**src/rtl/pong_pkg.sv**
```systemverilog
// Shared pong display constants, the banner overlay state encoding and the
// pattern used to fill the banner ROM.
package pong_pkg;

   localparam int H_ACTIVE = 640;
   localparam int V_ACTIVE = 480;
   localparam int COORD_W  = 13;

   typedef enum logic [1:0] {
      IDLE   = 2'd0,
      REVEAL = 2'd1,
      SHOW   = 2'd2
   } state_t;

   // ROM image bit for a flat address. Bit = ~(a[0] ^ a[1]) inside banner 0,
   // inverted for every banner past the first. The banners therefore differ
   // from each other and are not uniform inside one banner.
   function automatic logic banner_bit(input logic [31:0] addr, input int msg_words);
      return ~(addr[0] ^ addr[1] ^ (addr >= 32'(msg_words)));
   endfunction

endpackage

```
**src/rtl/banner_rom.sv**
```systemverilog
// Single-port banner image ROM with a registered read (one cycle of latency).
// The contents are generated from a fixed pattern, so the image needs no
// external file.
module banner_rom
   import pong_pkg::*;
#(
   parameter int DEPTH     = 35136,
   parameter int ADDR_W    = 16,
   parameter int MSG_WORDS = 17568
) (
   input  logic              clk,
   input  logic [ADDR_W-1:0] addr,
   output logic              data
);

   // registered read; addresses past the image return dark
   always_ff @(posedge clk) begin
      if (32'(addr) < 32'(DEPTH)) data <= banner_bit(32'(addr), MSG_WORDS);
      else                        data <= 1'b0;
   end

endmodule

```
**src/rtl/banner_overlay.sv**
```systemverilog
// Banner overlay: places one of NUM_MSG 1-bit banners at (X0,Y0) in the raster,
// with a frame-locked left-to-right reveal wipe and optional blinking.
// pixel/in_box follow row/col by two clocks: stage 1 registers the box test and
// the ROM address, and stage 2 is the ROM read.
module banner_overlay
   import pong_pkg::*;
#(
   parameter int NUM_MSG      = 2,
   parameter int IMG_W        = 244,
   parameter int IMG_H        = 72,
   parameter int X0           = 181,
   parameter int Y0           = 209,
   parameter int COORD_W      = pong_pkg::COORD_W,
   parameter int REVEAL_STEP  = 8,
   parameter int BLINK_FRAMES = 30
) (
   input  logic                                          clk,
   input  logic                                          reset,
   input  logic [COORD_W-1:0]                            row,
   input  logic [COORD_W-1:0]                            col,
   input  logic                                          frame_start,
   input  logic                                          show,
   input  logic [((NUM_MSG > 1) ? $clog2(NUM_MSG) : 1)-1:0] show_sel,
   input  logic                                          blink_en,
   output logic                                          pixel,
   output logic                                          in_box,
   output logic                                          busy,
   output logic [1:0]                                    state_dbg,
   output logic [$clog2(IMG_W+1)-1:0]                    reveal_dbg
);

   localparam int SEL_W     = (NUM_MSG > 1) ? $clog2(NUM_MSG) : 1;
   localparam int MSG_WORDS = IMG_W * IMG_H;
   localparam int DEPTH     = NUM_MSG * MSG_WORDS;
   localparam int ADDR_W    = $clog2(DEPTH);
   localparam int RC_W      = $clog2(IMG_W + 1);
   localparam int BC_W      = (BLINK_FRAMES > 1) ? $clog2(BLINK_FRAMES) : 1;

   localparam logic [COORD_W-1:0] X_LO = COORD_W'(X0);
   localparam logic [COORD_W-1:0] X_HI = COORD_W'(X0 + IMG_W);
   localparam logic [COORD_W-1:0] Y_LO = COORD_W'(Y0);
   localparam logic [COORD_W-1:0] Y_HI = COORD_W'(Y0 + IMG_H);

   state_t            state;
   logic [SEL_W-1:0]  sel_q;
   logic [RC_W-1:0]   reveal_cols;
   logic [BC_W-1:0]   blink_cnt;
   logic              blink_phase;
   logic              sel_ok;
   logic              show_ok;
   logic [RC_W:0]     step_sum;

   logic [COORD_W-1:0] dx, dy;
   logic               box;
   logic               reveal_ok;
   logic [ADDR_W-1:0]  addr;

   logic [ADDR_W-1:0]  addr_q;
   logic               box_q, ok_q, gate_q;
   logic               box2_q, gate2_q;
   logic               rom_data;

   // Only a select that does not name a stored banner can be out of range.
   // When every code of show_sel is a valid banner, the range check is not built.
   if ((1 << SEL_W) > NUM_MSG) begin : g_sel_chk
      assign sel_ok = (show_sel < SEL_W'(NUM_MSG));
   end else begin : g_sel_all
      assign sel_ok = 1'b1;
   end

   // An out-of-range select behaves exactly like show=0.
   assign show_ok  = show & sel_ok;
   assign step_sum = {1'b0, reveal_cols} + (RC_W+1)'(REVEAL_STEP);

   // Control FSM: entry latches the banner, REVEAL widens the wipe per frame,
   // SHOW runs the blink. Dropping show returns to IDLE from any state.
   always_ff @(posedge clk) begin
      if (reset) begin
         state       <= IDLE;
         sel_q       <= '0;
         reveal_cols <= '0;
         blink_cnt   <= '0;
         blink_phase <= 1'b1;
      end else if (!show_ok) begin
         state       <= IDLE;
         reveal_cols <= '0;
         blink_cnt   <= '0;
         blink_phase <= 1'b1;
      end else if (state != IDLE && show_sel != sel_q) begin
         // switching banners restarts the wipe from column 0
         state       <= REVEAL;
         sel_q       <= show_sel;
         reveal_cols <= '0;
         blink_cnt   <= '0;
         blink_phase <= 1'b1;
      end else begin
         case (state)
            IDLE: begin
               // a frame_start in this same cycle is not a wipe step
               state       <= REVEAL;
               sel_q       <= show_sel;
               reveal_cols <= '0;
            end
            REVEAL: begin
               if (frame_start) begin
                  if (step_sum >= (RC_W+1)'(IMG_W)) begin
                     reveal_cols <= RC_W'(IMG_W);
                     state       <= SHOW;
                  end else begin
                     reveal_cols <= step_sum[RC_W-1:0];
                  end
               end
            end
            SHOW: begin
               if (blink_en) begin
                  if (frame_start) begin
                     if (blink_cnt == BC_W'(BLINK_FRAMES - 1)) begin
                        blink_cnt   <= '0;
                        blink_phase <= ~blink_phase;
                     end else begin
                        blink_cnt <= blink_cnt + 1'b1;
                     end
                  end
               end else begin
                  blink_cnt   <= '0;
                  blink_phase <= 1'b1;
               end
            end
            default: state <= IDLE;
         endcase
      end
   end

   // Stage-1 math. The address is built at full ROM width before the adds.
   // Outside the box the address is forced to 0, so the ROM is never indexed
   // out of range.
   always_comb begin
      dx        = col - X_LO;
      dy        = row - Y_LO;
      box       = (col >= X_LO) && (col < X_HI) && (row >= Y_LO) && (row < Y_HI);
      reveal_ok = (dx < COORD_W'(reveal_cols));
      addr      = '0;
      if (box) begin
         addr = ADDR_W'(sel_q) * ADDR_W'(MSG_WORDS)
              + ADDR_W'(dy) * ADDR_W'(IMG_W)
              + ADDR_W'(dx);
      end
   end

   // Stage-1 registers. The display gate captures the state seen in this cycle.
   always_ff @(posedge clk) begin
      if (reset) begin
         addr_q <= '0;
         box_q  <= 1'b0;
         ok_q   <= 1'b0;
         gate_q <= 1'b0;
      end else begin
         addr_q <= addr;
         box_q  <= box;
         ok_q   <= reveal_ok;
         gate_q <= (state != IDLE) && blink_phase;
      end
   end

   banner_rom #(
      .DEPTH     (DEPTH),
      .ADDR_W    (ADDR_W),
      .MSG_WORDS (MSG_WORDS)
   ) u_rom (
      .clk  (clk),
      .addr (addr_q),
      .data (rom_data)
   );

   // Stage-2 registers, aligned with the ROM read data.
   always_ff @(posedge clk) begin
      if (reset) begin
         box2_q  <= 1'b0;
         gate2_q <= 1'b0;
      end else begin
         box2_q  <= box_q;
         gate2_q <= box_q & ok_q & gate_q;
      end
   end

   assign pixel      = rom_data & gate2_q;
   assign in_box     = box2_q;
   assign busy       = (state != IDLE);
   assign state_dbg  = state;
   assign reveal_dbg = reveal_cols;

endmodule
```
**config.mk**
```make
export PLATFORM = ihp-sg13g2
export DESIGN_NAME = banner_overlay
export DESIGN_NICKNAME = d
export VERILOG_FILES = /design/src/rtl/pong_pkg.sv /design/src/rtl/banner_rom.sv /design/src/rtl/banner_overlay.sv
export SDC_FILE = /design/constraint.sdc
export NUM_CORES = 1
export LEC_CHECK = 0
export BUFFER_PORTS_ARGS = -buffer_cell sg13g2_buf_2
export CAP_MARGIN = 20
export CORE_MARGIN = 22
export CORE_UTILIZATION = 58
export CTS_CLUSTER_DIAMETER = 80
export DETAILED_ROUTE_END_ITERATION = 10
export GPL_ROUTABILITY_DRIVEN = 1
export GPL_TIMING_DRIVEN = 0
export PLACE_DENSITY = 0.82
export SLEW_MARGIN = 20
export SYNTH_ARGS = -nofsm -noshare
export SYNTH_HDL_FRONTEND = slang
export SYNTH_SLANG_ARGS = --single-unit
```
**constraint.sdc**
```tcl
create_clock -name clk -period 2.5 [get_ports clk]
set_input_delay 0.125 -clock clk [delete_from_list [all_inputs] [get_ports clk]]
set_output_delay 0.125 -clock clk [all_outputs]
set_load 0.02 [all_outputs]
```
==> results.yml, run 1 <==
die:
  fp.dieW_um: 176.4
  start_util: 0.5993
  taps: 0
  rows: 34
  coreArea_mm2: 0.01696
  io_pins: 45
  die_y_um: 176.4
  die-area_mm2: 0.03111
global_routing:
  grt_pass1_vias: 6157
  grt_overflow: 0
  grt_start_max_net_pins: 9
  antenna_found_initial: 0
  grt_pass1_wl_um: 37190
  globalRouteTotalUtil: 0.09953
sta:
  fin_crit_sh: 1.133
  min_period_ns: 2.832
  hold_violations: 0
  clock-skew-final_ns: 0.003822
  relSlewSlack: 0.7905
  final.setup.tns_ns: -0.9978
  timing.final.ws_setup_ns: -0.3319
  rsz0062_at_grt: "yes"
  drv_fanout: 0
  slew_viol_final: 0
  tightest_slew_ns: 0.5254
  max_freq_mhz: 353.1
  setup_viol: 4
run_status:
  violations: "setup timing"
  status: "complete, but fails checks"
synth:
  yosysWarnings: 1
  synth_area_mm2: 0.01017
  yosys-top-cells-count: "o21ai_1 (83), nand2_1 (81), nor2_1 (77)"
  synth_mux_area_frac: 0.01963
  netlist_instances: 881
  synth_area_leaders: "dfrbpq_1 (16%), xnor2_1 (10%), o21ai_1 (7.4%)"
  synthDominantCellAreaShare: 0.1639
  synth-seq-cells: 34
  synth_most_common_cell: "o21ai_1"
  synth_flop_cell: "dfrbpq_1"
  yosysTopAreaCell: "dfrbpq_1"
  synth_compound_area_frac: 0.2391
  synth_cell_type_count: 37
  synth_xor_area_frac: 0.1342
  synth_comb_area_leader: "simple AND/OR/NAND/NOR gates"
  yosys.area_share.simple: 0.3500
  avgSynthCellArea_um2: 11.54
  ys_seq_area_frac: 0.1639
run:
  maxCapViolations: 0
place:
  post-place-ws_ns: -0.9547
  gp_congestion: 0.4893
  dp_hpwl_um: 18150
  portBuffers: 29
critical_path:
  crit_path_start_kind: "input port"
  worstSetupEndpointType: "flip-flop"
  cp.arrival_ns: 2.94
  critPathKind: "input port to flip-flop"
  crit_required_ns: 2.61
  cp-startpoint: "row[0]"
  path_max_fanout: 6
  worstReg2RegStart: "sel_q$_SDFFE_PP0P_"
pwr:
  power_w: 0.002621
  power.density_mw_per_mm2: 213.9
  p_leak_nw: 353.9
  peakVddDrop_mv: 16.96
detailed_routing:
  ant_nets: 0
  wl_per_cell_um: 22.92
  firstDrtPassIters: 5
  drc: 0
  num_vias: 7004
  finalWirelength_um: 24870
  vias_per_cell: 6.455
  initialDrtViolationCount: 555
cts:
  cts_sinks: 34
  hold_buffers: 0
  cts.path.max_buffers: 2
  clkLatencyLatePin_ns: 0.22
  h-tree-depth: 3
  cts_tree: "done"
  clk_pin_slew_ns: 0.04
  cts_root_buf: "buf_4"
  cts_buffers: 9
layout:
  layout.nets: 1113
  drive_above_1_share: 0.1189
  diodes: 0
  synthToLayoutAreaGrowth_pct: 20.52
min_path:
  hold_path.class: "input port to flip-flop"
  min-delay-start: "col[0]"
==> routing by layer <==
layer	GRT usage	vias up	wire, um
Metal5	0	-	14
Metal1	-	3474	-
Metal4	0.01022	4	2702
Metal3	0.1341	433	9686
Metal2	0.2718	3093	12470
==> layout make-up <==
class	count	area, um2
Tie cell	36	261.3
Clock buffer	9	130.6
Fill cell	896	4712
Multi-Input combinational cell	729	7657
Buffer	78	771.1
Clock inverter	6	32.66
Sequential cell	34	1666
Inverter	35	192.3
Timing Repair Buffer	158	1542
==> placed cells by master (no fill, tap or decap), drive strengths merged, types with 5 or more instances in the layout <==
| cell | count |
|---|---|
| dfrbpq | 34 |
| or3 | 16 |
| a221oi | 35 |
| xnor2 | 73 |
| nor3 | 28 |
| xor2 | 21 |
| nand4 | 16 |
| inv | 41 |
| nor2 | 78 |
| and4 | 5 |
| a21o | 26 |
| buf | 245 |
| nand2b | 23 |
| nand2 | 83 |
| or2 | 14 |
| nor2b | 21 |
| nor4 | 13 |
| nand3 | 32 |
| a21oi | 71 |
| or4 | 10 |
| nand3b | 5 |
| and3 | 15 |
| a22oi | 17 |
| o21ai | 83 |
| and2 | 33 |
| tiehi | 34 |
| mux2 | 11 |
==> worst paths after layout <==
check,end,slack [ns],cells past startpoint
setup / recovery,addr_q[14]$_SDFF_PP0_,-0.33,22
hold / removal,addr_q[0]$_SDFF_PP0_,0.05,2
setup reg to reg,addr_q[14]$_SDFF_PP0_,-0.18,17
hold reg to reg,gate2_q$_SDFF_PP0_,0.27,1
==> per-stage QoR <==
stage | hold slack (ns) | cell area, um2 | instances | util
2_1_floorplan | 0.1777 | 10450 | 915 | -
3_3_place_gp | 0.2550 | 10710 | 944 | 0.6314
3_5_place_dp | 0.2594 | 11030 | 988 | 0.6503
4_1_cts | 0.04208 | 11800 | 1056 | 0.6957
5_1_grt | 0.04177 | 12250 | 1085 | 0.7222
6_report | 0.04904 | 12250 | 1085 | 0.7222
==> repair_timing <==
item                       4_1_cts  5_1_grt
setup endpoints to repair        6        6
pin swaps                       35       40
resized for setup               42       41
setup buffers                   56       33
==> critical path, stage by stage <==
cell      delay, ns
buf_16         0.06
buf_1          0.07
nor4_2         0.16
buf_1          0.12
buf_1          0.09
mux2_1         0.19
xnor2_1        0.17
xnor2_1        0.18
nand2_1        0.09
o21ai_1        0.17
and2_1         0.13
buf_1          0.13
nor4_2         0.07
or4_1          0.24
buf_1          0.10
a22oi_1        0.14
a221oi_1       0.12
or3_1          0.19
and3_1         0.09
o21ai_1        0.09
xnor2_1        0.11
and2_1         0.09
==> logic make-up (layout without fill, tap and decap cells) <==
| family | after synthesis | in the layout |
|---|---|---|
| XOR/XNOR | 94 | 94 |
| flip-flops | 34 | 34 |
| AO/OA/AOI/OAI | 232 | 232 |
| AND/OR/NAND/NOR | 392 | 392 |
| buffers and inverters | 116 | 286 |
| other | 2 | 36 |
| multiplexers | 11 | 11 |
==> state kept, by name, summed over array words and instances (netlist names) <==
| signal | count |
|---|---|
| blink_phase | 1 |
| blink_cnt | 5 |
| state_dbg | 2 |
| sel_q | 1 |
| box_q | 1 |
| gate_q | 1 |
| gate2_q | 1 |
| addr_q | 13 |
| ok_q | 1 |
| reveal_dbg | 6 |
| u_rom.data | 1 |
| in_box | 1 |
==> power by group <==
part / total [W] / switching (W) / internal (W)
logic: 0.00162 / 0.000877 / 0.000746
registers: 0.000734 / 0.00000102 / 0.000733
clock network: 0.000264 / 0.000125 / 0.000139
Power figures use the tool's default switching activity.
==> inputs of run 2 (changes only) <==
==> constraint.sdc (replaced) <==
create_clock -name clk -period 2.5 [get_ports clk]
set_input_delay 0.25 -clock clk [delete_from_list [all_inputs] [get_ports clk]]
set_output_delay 0.25 -clock clk [all_outputs]
set_load 0.02 [all_outputs]
==> run 2 against run 1 <==
Net effect: the run still ends with setup timing unresolved; routed wire length down 1.2%; power down 0.53%; global-route usage down 0.095 points; sequential power about the same; flip-flop and latch count unchanged; clock power about the same; final area down 0.12%; non-clock buffer count up 2; clock skew about the same; critical endpoint unchanged; largest cell class unchanged.
==> results.yml, run 2 (synthesis gave the netlist of run 1 again) <==
min_path:
  whs_path_depth: 2
  min-delay-start: "col[0]"
  whs_endpoint: "addr_q[0]$_SDFF_PP0_"
  hold_path.class: "input port to flip-flop"
detailed_routing:
  drc: 0
  ant_nets: 0
  vias_per_cell: 6.425
  num_vias: 6984
  firstDrtPassIters: 5
  wl_per_cell_um: 22.61
  initialDrtViolationCount: 556
  finalWirelength_um: 24580
layout:
  diodes: 0
  top_register: "addr_q"
  layout_commonest_cell: "buf_1"
  largest_reg_flops: 13
  layout_common_cells: "buf_1 (146), o21ai_1 (83), nand2_1 (77)"
  drive_above_1_share: 0.1159
  fill_cells: 897
  layout.nets: 1115
  synthToLayoutAreaGrowth_pct: 20.38
sta:
  setup_viol: 5
  max_freq_mhz: 332.6
  slew_viol_final: 0
  relSlewSlack: 0.7939
  clock-skew-final_ns: 0.003683
  drv_fanout: 0
  hold_violations: 0
  final.setup.tns_ns: -1.990
  min_period_ns: 3.007
  rsz0062_at_grt: "yes"
  fin_crit_sh: 1.203
  tightest_slew_ns: 0.5169
  timing.final.ws_setup_ns: -0.5069
run:
  maxCapViolations: 0
run_status:
  violations: "setup timing"
  status: "complete, but fails checks"
critical_path:
  path_max_fanout: 7
  crit_path_start_kind: "input port"
  cp.arrival_ns: 3.11
  worstReg2RegStart: "sel_q$_SDFFE_PP0P_"
  rr_worst_depth: 18
  critPathKind: "input port to flip-flop"
  rr_endpoint: "addr_q[14]$_SDFF_PP0_"
  worstSetupEndpointType: "flip-flop"
  crit_required_ns: 2.61
  r2r_slack_ns: -0.31
die:
  io_pins: 45
  start_util: 0.5993
  coreArea_mm2: 0.01696
  taps: 0
  fp.dieW_um: 176.4
  die-area_mm2: 0.03111
  rows: 34
  die_y_um: 176.4
global_routing:
  grt_start_max_net_pins: 9
  grt_pass1_vias: 6156
  globalRouteTotalUtil: 0.09858
  grt_pass1_wl_um: 36890
  grt_overflow: 0
  antenna_found_initial: 0
pwr:
  p_leak_nw: 354.2
  peakVddDrop_mv: 17.96
  power.density_mw_per_mm2: 213.0
place:
  dp_hpwl_um: 18150
  portBuffers: 29
  post-place-ws_ns: -1.080
  gp_congestion: 0.4893
cts:
  hold_buffers: 0
  cts_sinks: 34
  cts_buffers: 9
  cts_tree: "done"
  h-tree-depth: 3
  clkLatencyLatePin_ns: 0.22
  cts.path.max_buffers: 2
  cts_root_buf: "buf_4"
  clk_pin_slew_ns: 0.04
## run 2: changes by cell type in the layout (fill, tap and decap cells not counted)
cell    previous run  this run
buf_1            142       146
buf_8             10         7
nor3_2             5         4
buf_4             28        26
nor3_1            23        24
buf_16             5         6
buf_2             60        62
## run 2: worst max-delay path by stage
stage                 from               endpoint  slack (ns)
finish              row[0]  addr_q[14]$_SDFF_PP0_       -0.51
detailed placement  row[5]  addr_q[14]$_SDFF_PP0_       -1.08
CTS                 row[0]  addr_q[14]$_SDFF_PP0_       -0.36
global route        row[0]  addr_q[14]$_SDFF_PP0_       -0.73
global placement    row[0]  addr_q[15]$_SDFF_PP0_       -0.62
floorplan           row[0]  addr_q[14]$_SDFF_PP0_       -0.24
## run 2: final cells by class
cell class                 count  area (um2)  area share
buffer                        78       736.6     0.06019
inverter                      35       192.3     0.01572
clock inverter                 6       32.66    0.002669
multi-input combinational    729        7650      0.6251
timing repair buffer         160        1569      0.1282
clock buffer                   9       130.6     0.01067
sequential                    34        1666      0.1361
tie                           36       261.3     0.02135
## run 2: metal layers
| metal | vias to the layer above | wire [um] | track usage |
|---|---|---|---|
| Metal5 | - | 72 | 0 |
| Metal2 | 3034 | 12360 | 0.2677 |
| Metal3 | 463 | 9514 | 0.1346 |
| Metal4 | 11 | 2626 | 0.009197 |
| Metal1 | 3476 | - | - |
## run 2: where the power goes
part | switching [W] | internal, W
clock | 0.000124 | 0.000139
sequential | 0.00000100 | 0.000733
combinational | 0.000873 | 0.000738
## run 2: worst max-delay path, cell delays in order
cell      delay (ns)
buf_16          0.06
buf_1           0.07
nor4_2          0.17
buf_4           0.15
buf_16          0.08
nor3_2          0.04
buf_1           0.08
or3_1           0.17
buf_1           0.09
a22oi_1         0.08
a221oi_1        0.08
o21ai_1         0.14
buf_2           0.15
xnor2_1         0.22
and4_1          0.22
or4_1           0.12
buf_1           0.10
buf_1           0.07
a221oi_1        0.07
a21o_1          0.14
a221oi_1        0.15
a21o_1          0.17
o21ai_1         0.06
xnor2_1         0.10
and2_1          0.07
## run 2: per-stage QoR
stage / hold WS [ns] / total power (W) / area [um2] / utilization / std cells
2_1_floorplan: 0.2482 / 0.001868 / 10450 / - / 915
3_3_place_gp: 0.2550 / 0.002050 / 10710 / 0.6314 / 944
3_5_place_dp: 0.2594 / 0.002101 / 11030 / 0.6503 / 988
4_1_cts: 0.1671 / 0.002461 / 11810 / 0.6960 / 1056
5_1_grt: 0.1668 / 0.002777 / 12240 / 0.7214 / 1087
6_report: 0.1752 / 0.002607 / 12240 / 0.7214 / 1087
## run 2: timing repair
action	CTS	global route
endpoints found under the setup margin	6	6
setup buffers	57	33
pin swaps	35	39
gates resized for setup	46	28
endpoints found under the hold margin	0	0
